**src/rtl/pipeline_hazard_unit.sv**
```systemverilog
// pipeline_hazard_unit: in-flight rd scoreboard with operand forwarding, load-use stall, flush and stall counter
module pipeline_hazard_unit #(
  parameter int XLEN   = 32,
  parameter int RA_W   = 5,
  parameter int DEPTH  = 3,
  parameter int FWD_EN = 1,
  parameter int CNT_W  = 16
) (
  input  logic                       clk,
  input  logic                       rst_n,
  input  logic                       dec_valid,
  input  logic [RA_W-1:0]            dec_rs1,
  input  logic [RA_W-1:0]            dec_rs2,
  input  logic                       dec_rs1_rd,
  input  logic                       dec_rs2_rd,
  input  logic [RA_W-1:0]            dec_rd,
  input  logic                       dec_rd_wr,
  input  logic [XLEN-1:0]            rf_a,
  input  logic [XLEN-1:0]            rf_b,
  input  logic [DEPTH*XLEN-1:0]      stg_res,
  input  logic [DEPTH-1:0]           stg_res_vld,
  input  logic                       mem_busy,
  input  logic                       br_flush,
  output logic [XLEN-1:0]            opnd_a,
  output logic [XLEN-1:0]            opnd_b,
  output logic [$clog2(DEPTH+1)-1:0] sel_a,
  output logic [$clog2(DEPTH+1)-1:0] sel_b,
  output logic                       stall,
  output logic                       issue,
  output logic [CNT_W-1:0]           stall_cycles
);
  localparam int SEL_W = $clog2(DEPTH+1);
  localparam int NS    = 2**SEL_W;
  logic [DEPTH:1]   r_vld;
  logic [RA_W-1:0]  r_rd [1:DEPTH];
  logic [CNT_W-1:0] r_cnt;
  logic [XLEN-1:0]  w_stg [NS];
  logic [NS-1:0]    w_rv;
  logic [SEL_W-1:0] w_win_a, w_win_b;
  logic             w_hz_a, w_hz_b;
  // Index 0 and any padding slots above DEPTH are never selected; the writeback stage is always final
  for (genvar s = 0; s < NS; s++) begin : g_stg
    if (s >= 1 && s <= DEPTH) begin : g_real
      assign w_stg[s] = stg_res[(s-1)*XLEN +: XLEN];
      assign w_rv[s]  = (s == DEPTH) || stg_res_vld[s-1];
    end else begin : g_pad
      assign w_stg[s] = '0;
      assign w_rv[s]  = 1'b1;
    end
  end
  // Youngest in-flight writer of rs (lowest stage number), 0 when none; x0 never matches
  function automatic logic [SEL_W-1:0] youngest(input logic [RA_W-1:0] rs, input logic en);
    youngest = '0;
    for (int k = DEPTH; k >= 1; k--)
      if (en && rs != '0 && r_vld[k] && r_rd[k] == rs) youngest = SEL_W'(k);
  endfunction
  // Operand selection and hazard detection, purely combinational from decode
  always_comb begin
    w_win_a = youngest(dec_rs1, dec_rs1_rd);
    w_win_b = youngest(dec_rs2, dec_rs2_rd);
    w_hz_a  = (w_win_a != '0) && (FWD_EN == 0 || !w_rv[w_win_a]);
    w_hz_b  = (w_win_b != '0) && (FWD_EN == 0 || !w_rv[w_win_b]);
    sel_a   = (w_win_a != '0 && !w_hz_a) ? w_win_a : '0;
    sel_b   = (w_win_b != '0 && !w_hz_b) ? w_win_b : '0;
    opnd_a  = (sel_a == '0) ? rf_a : w_stg[sel_a];
    opnd_b  = (sel_b == '0) ? rf_b : w_stg[sel_b];
    stall   = mem_busy | (dec_valid & (w_hz_a | w_hz_b));
    issue   = dec_valid & ~stall & ~br_flush;
  end
  // Scoreboard: frozen while memory is busy, cleared by a flush, otherwise shifts one stage per cycle
  always_ff @(posedge clk or negedge rst_n) begin
    if (!rst_n) begin
      r_vld <= '0;
      for (int k = 1; k <= DEPTH; k++) r_rd[k] <= '0;
    end else if (!mem_busy) begin
      if (br_flush) r_vld <= '0;
      else begin
        r_vld   <= {r_vld[DEPTH-1:1], issue & dec_rd_wr & (dec_rd != '0)};
        r_rd[1] <= dec_rd;
        for (int k = 2; k <= DEPTH; k++) r_rd[k] <= r_rd[k-1];
      end
    end
  end
  // Saturating count of hazard stalls seen by a valid decode while memory is ready
  always_ff @(posedge clk or negedge rst_n) begin
    if (!rst_n) r_cnt <= '0;
    else if (dec_valid & stall & ~mem_busy & ~&r_cnt) r_cnt <= r_cnt + 1'b1;
  end
  assign stall_cycles = r_cnt;
endmodule

```
**config.mk**
```make
export PLATFORM = asap7
export DESIGN_NAME = pipeline_hazard_unit
export DESIGN_NICKNAME = d
export VERILOG_FILES = /design/src/rtl/pipeline_hazard_unit.sv
export SDC_FILE = /design/constraint.sdc
export NUM_CORES = 1
export LEC_CHECK = 0
export ABC_CLOCK_PERIOD_IN_PS = 920
export CORE_MARGIN = 0.75
export CORE_UTILIZATION = 40
export CORNER = WC
export DETAILED_ROUTE_END_ITERATION = 6
export DONT_BUFFER_PORTS = 1
export GPL_ROUTABILITY_DRIVEN = 0
export SYNTH_ARGS = -nofsm -noshare
export SYNTH_HDL_FRONTEND = slang
export SYNTH_SLANG_ARGS = --single-unit
export TNS_END_PERCENT = 20
```
**constraint.sdc**
```tcl
# times in ps, capacitances in fF
create_clock -name clk -period 920 [get_ports clk]
set_input_delay 184 -clock clk [delete_from_list [all_inputs] [get_ports clk]]
set_output_delay 184 -clock clk [all_outputs]
set_load 1 [all_outputs]
```
==> results.json, run 1 <==
{
  "die_y_um": 14.89,
  "track_usage_pct": 10.78,
  "clkTransAtPathRegs_ps": 33,
  "finalMaxSlewViolations": 0,
  "ff2ff_path_depth": 7,
  "required_ps": 736,
  "m4WireLength_um": 357,
  "m2Wirelength_um": 627,
  "ctsLongestPathBuffers": 2,
  "ant_nets": 0,
  "worst_path_dominant_cell_family": "compound AO/OA/AOI/OAI gates",
  "post-route-period-util_pct": 93.83,
  "drt_iter0_markers": 176,
  "slew_headroom_pct": 20.80,
  "num_rows": 49,
  "cp-end-kind": "output port",
  "stdcell_area_um2": 69.07,
  "layout-drive-gt1-share_pct": 35.71,
  "coreArea_um2": 176.5,
  "p_sw_uw": 26.62,
  "detail_route.vias_per_cell": 8.707,
  "fin_crit_ps": 863.2,
  "multiInputGateArea_um2": 48.78,
  "worst_slew_pin_slew_ps": 253.4,
  "die_x_um": 14.89,
  "finalHoldViolations": 0,
  "diodes": 0,
  "clkPwrFrac_pct": 30.5,
  "rsz0062_at_grt": "no",
  "syn_inst": 643,
  "maxCapViolCount": 0,
  "dp.final_hpwl_um": 1543,
  "worstPathArrival_ps": 679,
  "grt_pass1_vias": 5620,
  "clock_skew_ps": 4.175,
  "power_uw": 88.87,
  "synthAdderAreaFrac_pct": 0,
  "drtPass1Iterations": 4,
  "io_buffers": 0,
  "grt_start_max_net_pins": 42,
  "synth.avg_cell_area_um2": 0.1116,
  "cts_buffers": 5,
  "post-route-drc-count": 0,
  "internal_power_uw": 61.46,
  "cp.depth": 7,
  "cts_hold_buf": 0,
  "min-delay-path-class": "primary input to asynchronous set/reset pin",
  "wire_per_inst_um": 3.054,
  "wl_m3_um": 914,
  "grt-ovfl-total": 0,
  "cpPeakStageDelay_ps": 123,
  "root_buffer": "BUFx4",
  "ys_seq_area_share_pct": 17.96,
  "cts_sinks": 34,
  "synth_area_um2": 71.75,
  "synth-seq-cells": 34,
  "p_leak_nw": 780.9,
  "grt_first_pass_wirelength_um": 3066,
  "synth_comb_area_leader": "simple AND/OR/NAND/NOR gates",
  "power_density_nw_per_um2": 1287,
  "clk_latency_ps": 80,
  "whs_ps": 66.07,
  "yosysWarningCount": 1,
  "finalSetupViolCount": 0,
  "postCtsResizedCells": 0,
  "status": "completed",
  "synthToLayoutAreaGrowth_pct": -3.739,
  "cp_slowest_cell": "DFFASRHQNx1",
  "cts_tree": "done",
  "cp_max_fo": 33,
  "worstSetupStartpointType": "flip-flop",
  "synthXorXnorAreaFrac_pct": 9.409,
  "place_area_um2": 68.07,
  "ys.flop_type": "DFFASRHQNx1",
  "path_cells": "XNOR2x1 > OR4x1 > OR3x2 > AND3x1 > AO21x2 > AO21x1 > OA211x2",
  "n_fill_cell": 892,
  "worstSetupPathType": "flip-flop to output port",
  "async_reset_ff_share_pct": 100.0,
  "path_buf_inv": 0,
  "synth_compound_area_share_pct": 22.52,
  "dieArea_um2": 221.8,
  "ir_drop_v": 0.0004741,
  "power_frac_comb_pct": 31.9,
  "swShare_pct": 29.96,
  "routed_wl_um": 2095,
  "htree_levels": 2,
  "layout.nets": 773,
  "synth_simple_gate_area_share_pct": 36.05,
  "start_util_pct": 40.66,
  "fin_tns_setup_ps": 0,
  "maxClockFrequency_mhz": 1158,
  "vias": 5973,
  "pin_count": 272,
  "p_seq_share_pct": 37.6,
  "regArea_um2": 12.89,
  "synth_cell_types": 40,
  "mostFrequentLayoutCells": "OR3x1 (141), AND2x2 (79), AO21x1 (66)",
  "layout_commonest_cell": "OR3x1",
  "cts_setup_buffers": 0
}
final timing paths:
kind | startpoint | end | slack (ps)
max | r_rd[11]$_DFFE_PN0P_ | opnd_b[28] | 57
max reg2reg | r_rd[11]$_DFFE_PN0P_ | stall_cycles[1]$_DFFE_PN0P_ | 236
max in group asynchronous | rst_n | r_rd[6]$_DFFE_PN0P_ | 835
min | rst_n | r_rd[9]$_DFFE_PN0P_ | 66
min in group clk | r_vld[2]$_DFFE_PN0N_ | r_vld[2]$_DFFE_PN0N_ | 88
min reg2reg | r_vld[2]$_DFFE_PN0N_ | r_vld[2]$_DFFE_PN0N_ | 88
sequential cells by signal (all words and copies together) (netlist names):
name and count:
stall_cycles 16, r_rd 15, r_vld 3
worst register-to-register path, stage delays in order, from the launching register on:
cell	delay, ps
DFFASRHQNx1	116
XNOR2x2	68
OR4x1	72
OR3x1	112
AO32x1	80
OAI21x1	107
OR3x1	64
XNOR2x1	35
stage by stage:
step	utilization [%]	std cells	setup WS, ps
3_5_place_dp	38.58	678	82.23
6_report	39.14	686	56.78
2_1_floorplan	-	676	148.3
3_3_place_gp	38.58	678	84.51
4_1_cts	39.14	686	54.79
5_1_grt	39.14	686	33.98
kinds of logic (layout without fill, tap and decap cells):
| logic type | count (synthesis) | in the layout |
|---|---|---|
| XOR/XNOR | 41 | 41 |
| other | 1 | 34 |
| AO/OA/AOI/OAI | 155 | 155 |
| flip-flops | 34 | 34 |
| AND/OR/NAND/NOR | 281 | 281 |
| buffers and inverters | 131 | 43 |
metal layers:
metal / GRT usage (%) / vias up / part of all wire [%]
M5: 6.076 / 0 / 9.4
M7: 0 / - / 0
M2: 20.46 / 3061 / 30
M4: 5.857 / 182 / 17
M3: 20.73 / 666 / 44
M6: 0 / 0 / 0
M1: - / 2064 / -
power by group through the flow:
stage                     Clock (mW)  Combinational, mW  Sequential (mW)
after floorplan                    0             0.0313           0.0334
after global placement             0             0.0280           0.0341
after detailed placement           0             0.0283           0.0341
after CTS                     0.0277             0.0284           0.0334
after global routing          0.0288             0.0295           0.0337
final                         0.0271             0.0284           0.0334
Yosys cell counts, types with 2 or more instances:
library cell	n	share of area (%)
OR3x1	141	17
AND2x2	79	9.6
AO21x1	67	8.2
BUFx2	58	5.9
OA211x2	57	9.3
BUFx3	43	5.2
DFFASRHQNx1	34	18
INVx1	22	1.3
XOR2x2	15	3.4
XNOR2x2	14	3.1
OR4x1	13	1.8
XNOR2x1	12	2.9
AOI21x1	11	1.8
NAND2x1	8	0.98
AND3x1	7	0.85
NOR2x1	7	0.85
OA21x2	7	1.0
OAI21x1	5	0.81
OR5x1	5	0.81
AND4x1	4	0.57
AO221x1	4	0.81
BUFx6f	4	0.81
NOR2x2	4	0.81
OR2x2	4	0.49
AO32x1	2	0.33
NOR3x1	2	0.45
final cells by class:
class / instances / share of cell area, %
sequential: 34 / 18.66
clock inverter: 1 / 0.1056
tap: 98 / 4.138
multi-input combinational: 477 / 70.64
clock buffer: 7 / 1.330
tie: 34 / 2.153
inverter: 24 / 1.604
timing repair buffer: 11 / 1.372
No activity file was read; power rests on OpenSTA's default activity.
==> run 2: changes to the inputs <==
--- a/config.mk
+++ b/config.mk
@@ -7,11 +7,12 @@
 export LEC_CHECK = 0
 export ABC_CLOCK_PERIOD_IN_PS = 920
 export CORE_MARGIN = 0.75
-export CORE_UTILIZATION = 40
+export CORE_UTILIZATION = 53
 export CORNER = WC
 export DETAILED_ROUTE_END_ITERATION = 6
 export DONT_BUFFER_PORTS = 1
 export GPL_ROUTABILITY_DRIVEN = 0
+export PLACE_DENSITY = 0.71
 export SYNTH_ARGS = -nofsm -noshare
 export SYNTH_HDL_FRONTEND = slang
 export SYNTH_SLANG_ARGS = --single-unit
==> run 2 against run 1 <==
  * Power down 1.4%
  * Largest power group unchanged
  * Setup slack worse by 10 ps
  * Largest cell class unchanged
  * Clock power down 4%
  * Clock skew up 0.69 ps
  * Global-route usage up 2.5 points
  * Sequential share of layout area up 0.15 points
  * Fmax down 1.2%
  * Worst hold slack better by 0.21 ps
  * Critical endpoint is now stall
  * Flip-flop and latch count unchanged
  * First-iteration DRC count up 8.5%
==> results.json, run 2 (same netlist as run 1, synthesis figures left out) <==
{
  "grt_pass1_vias": 5664,
  "power_frac_comb_pct": 32.3,
  "ff2ff_setup_slack_ps": 167,
  "drt_iter0_markers": 191,
  "vias": 5961,
  "p_seq_share_pct": 38.1,
  "track_usage_pct": 13.24,
  "detail_route.vias_per_cell": 8.884,
  "drtPass1Iterations": 4,
  "rsz0062_at_grt": "no",
  "pin_count": 272,
  "cts_buffers": 5,
  "finalHoldViolations": 0,
  "swShare_pct": 29.19,
  "cp-end-kind": "output port",
  "p_sw_uw": 25.57,
  "post-route-drc-count": 0,
  "internal_power_uw": 61.27,
  "final_util_pct": 52.04,
  "layout_commonest_cell": "OR3x1",
  "clkTransAtPathRegs_ps": 31,
  "layout-drive-gt1-share_pct": 35.60,
  "htree_levels": 2,
  "maxClockFrequency_mhz": 1145,
  "min-delay-path-class": "primary input to asynchronous set/reset pin",
  "routed_wl_um": 1964,
  "postCtsResizedCells": 0,
  "worstPathArrival_ps": 690,
  "dieArea_um2": 172.5,
  "io_buffers": 0,
  "cts_setup_buffers": 0,
  "ff2ff_path_depth": 8,
  "finalMaxSlewViolations": 0,
  "ir_drop_v": 0.0007746,
  "finalSetupViolCount": 0,
  "maxCapViolCount": 0,
  "status": "completed",
  "grt-ovfl-total": 0,
  "stdcell_area_um2": 68.51,
  "largest_reg_flops": 16,
  "worstSetupPathType": "flip-flop to output port",
  "grt_first_pass_wirelength_um": 2947,
  "clk_latency_ps": 79,
  "wire_per_inst_um": 2.927,
  "post-route-period-util_pct": 94.96,
  "die_y_um": 13.14,
  "n_fill_cell": 684,
  "worstReg2RegStart": "r_rd[11]$_DFFE_PN0P_",
  "worstSetupStartpointType": "flip-flop",
  "slew_headroom_pct": 24.23,
  "cts_hold_buf": 0,
  "r2r_end": "stall_cycles[1]$_DFFE_PN0P_",
  "clkPwrFrac_pct": 29.6,
  "fin_crit_ps": 873.6,
  "dp.final_hpwl_um": 1466,
  "num_rows": 42,
  "cts_tree": "done",
  "coreArea_um2": 131.7,
  "fin_tns_setup_ps": 0,
  "start_util_pct": 54.50,
  "clock_skew_ps": 4.867,
  "ant_nets": 0,
  "ctsLongestPathBuffers": 2,
  "power_density_nw_per_um2": 1279,
  "die_x_um": 13.14,
  "synthToLayoutAreaGrowth_pct": -4.511,
  "cp_max_fo": 23,
  "diodes": 0,
  "worst_slew_pin_slew_ps": 242.5,
  "p_leak_nw": 775.0,
  "grt_start_max_net_pins": 66,
  "layout.nets": 772,
  "required_ps": 736,
  "place_area_um2": 67.55,
  "mostFrequentLayoutCells": "OR3x1 (141), AND2x2 (79), AO21x1 (66)",
  "cts_sinks": 34,
  "root_buffer": "BUFx4"
}
==> run 2: worst max path at each step <==
| stage | startpoint | endpoint | slack (ps) | cells past startpoint |
|---|---|---|---|---|
| detailed placement | dec_rs2[4] | opnd_b[19] | 74 | 7 |
| floorplan | dec_rs2[4] | opnd_b[22] | 148 | 11 |
| global route | r_rd[11]$_DFFE_PN0P_ | stall | 27 | 7 |
| finish | r_rd[11]$_DFFE_PN0P_ | stall | 46 | 7 |
| CTS | r_rd[11]$_DFFE_PN0P_ | stall | 48 | 7 |
| global placement | dec_rs2[4] | opnd_b[19] | 82 | 7 |
==> run 2: worst max-delay path: stages, from the launching register on <==
cell	delay, ps
DFFASRHQNx1	123
XNOR2x1	45
OR4x1	75
OR3x2	99
BUFx2	93
AO32x1	80
OR2x2	48
AO21x1	37
==> run 2: cell type report <==
class | instances | area [um2] | share of cell area [%]
multi-input cells | 477 | 48.78 | 71.21
flip-flops and latches | 34 | 12.89 | 18.81
well taps | 84 | 2.449 | 3.575
tie cells | 34 | 1.487 | 2.171
inverters | 24 | 1.108 | 1.617
clock buffers | 8 | 0.9623 | 1.405
repair buffers | 10 | 0.8311 | 1.213
==> run 2: per-layer routing <==
layer	up-vias	global-route usage, %	wire [um]	part of all wire (%)
M1	2065	-	-	-
M2	2920	24.94	529	27
M3	762	25.40	877	45
M4	214	6.779	351	18
M5	0	8.279	206	10
M6	0	0	0	0
M7	-	0	0	0
==> run 2: power groups by stage <==
stage / Combinational [mW] / Sequential [mW] / Clock (mW)
6_report: 0.0283 / 0.0334 / 0.0259
5_1_grt: 0.0295 / 0.0337 / 0.0273
4_1_cts: 0.0284 / 0.0335 / 0.0263
3_5_place_dp: 0.0283 / 0.0342 / 0
3_3_place_gp: 0.0279 / 0.0341 / 0
2_1_floorplan: 0.0313 / 0.0334 / 0
==> run 2: stage by stage <==
step	setup slack [ps]	hold slack (ps)	std cells	power [mW]
after CTS	47.71	65.34	671	0.08813
after floorplan	148.3	83.16	676	0.06473
after detailed placement	74.32	89.68	663	0.06243
after global placement	81.61	86.33	663	0.06203
after global routing	26.73	62.10	671	0.09054
final	46.40	66.28	671	0.08761
==> run 3: changes to the inputs <==
--- a/config.mk
+++ b/config.mk
@@ -6,7 +6,7 @@
 export NUM_CORES = 1
 export LEC_CHECK = 0
 export ABC_CLOCK_PERIOD_IN_PS = 920
-export CORE_MARGIN = 0.75
+export CORE_MARGIN = 1
 export CORE_UTILIZATION = 53
 export CORNER = WC
 export DETAILED_ROUTE_END_ITERATION = 6
==> run 3 against run 2 <==
  * Die area rose by 7.8%
  * Sequential share of layout area barely moved
  * Final area fell by 0.17%
  * Worst hold slack improved by 1.3 ps
  * Largest cell class unchanged
  * Largest power group unchanged
==> results.json, run 3 (same netlist as run 1, synthesis figures left out) <==
{
  "path_buf_inv": 2,
  "worst_slack_ps": 17.85,
  "cp_slowest_cell": "DFFASRHQNx1",
  "place_area_um2": 67.48,
  "die_y_um": 13.64,
  "required_ps": 736,
  "regArea_um2": 12.89,
  "cpPeakStageDelay_ps": 116,
  "cts_setup_buffers": 0,
  "layout_commonest_cell": "OR3x1",
  "coreArea_um2": 131.0,
  "cp_max_fo": 33,
  "cp-end-kind": "output port",
  "finalMaxSlewViolations": 0,
  "cts_tree": "done",
  "slew_headroom_pct": 20.84,
  "drtPass1Iterations": 4,
  "cts_buffers": 5,
  "whs_ps": 67.55,
  "pin_count": 272,
  "dieArea_um2": 185.9,
  "path_cells": "XNOR2x2 > OR4x1 > NOR3x1 > BUFx2 > OR2x6 > INVx3 > AO21x1 > OA211x2",
  "largest_reg_flops": 16,
  "n_fill_cell": 693,
  "multiInputGateArea_um2": 48.78,
  "maxCapViolCount": 0,
  "finalSetupViolCount": 0,
  "status": "completed",
  "clkTransAtPathRegs_ps": 30,
  "fin_tns_setup_ps": 0,
  "root_buffer": "BUFx4",
  "wire_per_inst_um": 3.007,
  "fin_crit_ps": 902.2,
  "grt-ovfl-total": 0,
  "synthToLayoutAreaGrowth_pct": -4.674,
  "grt_pass1_vias": 5706,
  "postCtsResizedCells": 0,
  "ctsLongestPathBuffers": 2,
  "finalHoldViolations": 0,
  "detail_route.vias_per_cell": 8.973,
  "layout-drive-gt1-share_pct": 35.38,
  "die_x_um": 13.64,
  "worstSetupStartpointType": "flip-flop",
  "grt_start_max_net_pins": 47,
  "final_util_pct": 52.19,
  "clk_latency_ps": 80,
  "worstPathArrival_ps": 718,
  "cts_sinks": 34,
  "ff2ff_setup_slack_ps": 208,
  "p_leak_nw": 775.1,
  "vias": 6003,
  "start_util_pct": 54.75,
  "min-delay-path-class": "primary input to asynchronous set/reset pin",
  "worstSetupPathType": "flip-flop to output port",
  "io_buffers": 0,
  "layout.nets": 771,
  "cts_hold_buf": 0,
  "diodes": 0,
  "routed_wl_um": 2012,
  "drt_iter0_markers": 178,
  "post-route-period-util_pct": 98.06,
  "grt_first_pass_wirelength_um": 2913,
  "stdcell_area_um2": 68.39,
  "htree_levels": 2,
  "power_density_nw_per_um2": 1283,
  "ir_drop_v": 0.0006196,
  "maxClockFrequency_mhz": 1108,
  "post-route-drc-count": 0,
  "clock_skew_ps": 4.485,
  "mostFrequentLayoutCells": "OR3x1 (141), AND2x2 (79), AO21x1 (66)",
  "ant_nets": 0,
  "track_usage_pct": 12.47,
  "worst_slew_pin_slew_ps": 253.3,
  "pre_cts_ws_ps": 57.74,
  "num_rows": 42,
  "worst_path_dominant_cell_family": "simple AND/OR/NAND/NOR gates",
  "dp.final_hpwl_um": 1499,
  "rsz0062_at_grt": "no"
}
==> run 3: final timing paths <==
check,startpoint,end,depth (start not counted)
min in group clk,r_vld[2]$_DFFE_PN0N_,r_vld[2]$_DFFE_PN0N_,1
worst max register to register,r_rd[11]$_DFFE_PN0P_,stall_cycles[5]$_DFFE_PN0P_,8
worst min register to register,r_vld[2]$_DFFE_PN0N_,r_vld[2]$_DFFE_PN0N_,1
max in group asynchronous,rst_n,stall_cycles[4]$_DFFE_PN0P_,0
worst min-delay path,rst_n,r_rd[12]$_DFFE_PN0P_,0
worst max-delay path,r_rd[11]$_DFFE_PN0P_,opnd_a[19],8
==> run 3: routing by layer <==
metal	vias to the layer above	wire [um]	track usage, %
M1	2062	-	-
M2	2998	547	23.48
M3	759	873	24.89
M4	182	389	6.713
M5	2	202	6.193
M6	0	0	0
M7	-	0	0
==> run 3: report_power, final <==
part	total (mW)	switching (mW)	leakage [nW]	internal, mW
Sequential	0.0333	0.00425	79.3	0.0290
Clock	0.0261	0.0113	16.7	0.0148
Combinational	0.0283	0.0103	679	0.0173
Total	0.0878	0.0259	775	0.0611
==> run 3: area by class of cell <==
class / instances / share of cell area (%)
flip-flops and latches: 34 / 18.84
tie cells: 34 / 2.174
multi-input cells: 477 / 71.33
inverters: 24 / 1.620
repair buffers: 9 / 1.109
clock buffers: 7 / 1.343
well taps: 84 / 3.581
==> run 3: metrics by stage <==
stage               cells  total power [mW]
detailed placement    662           0.06233
global route          669           0.09050
finish                669           0.08778
floorplan             676           0.06473
global placement      662           0.06199
CTS                   669           0.08800
==> run 3: worst register-to-register path, stage delays in order, from the launching register on <==
cell and delay, ps:
DFFASRHQNx1 116, XNOR2x2 68, OR4x1 71, OR3x1 57, BUFx2 84, AO32x1 80, OAI21x1 105, OR3x1 64
XNOR2x1 36
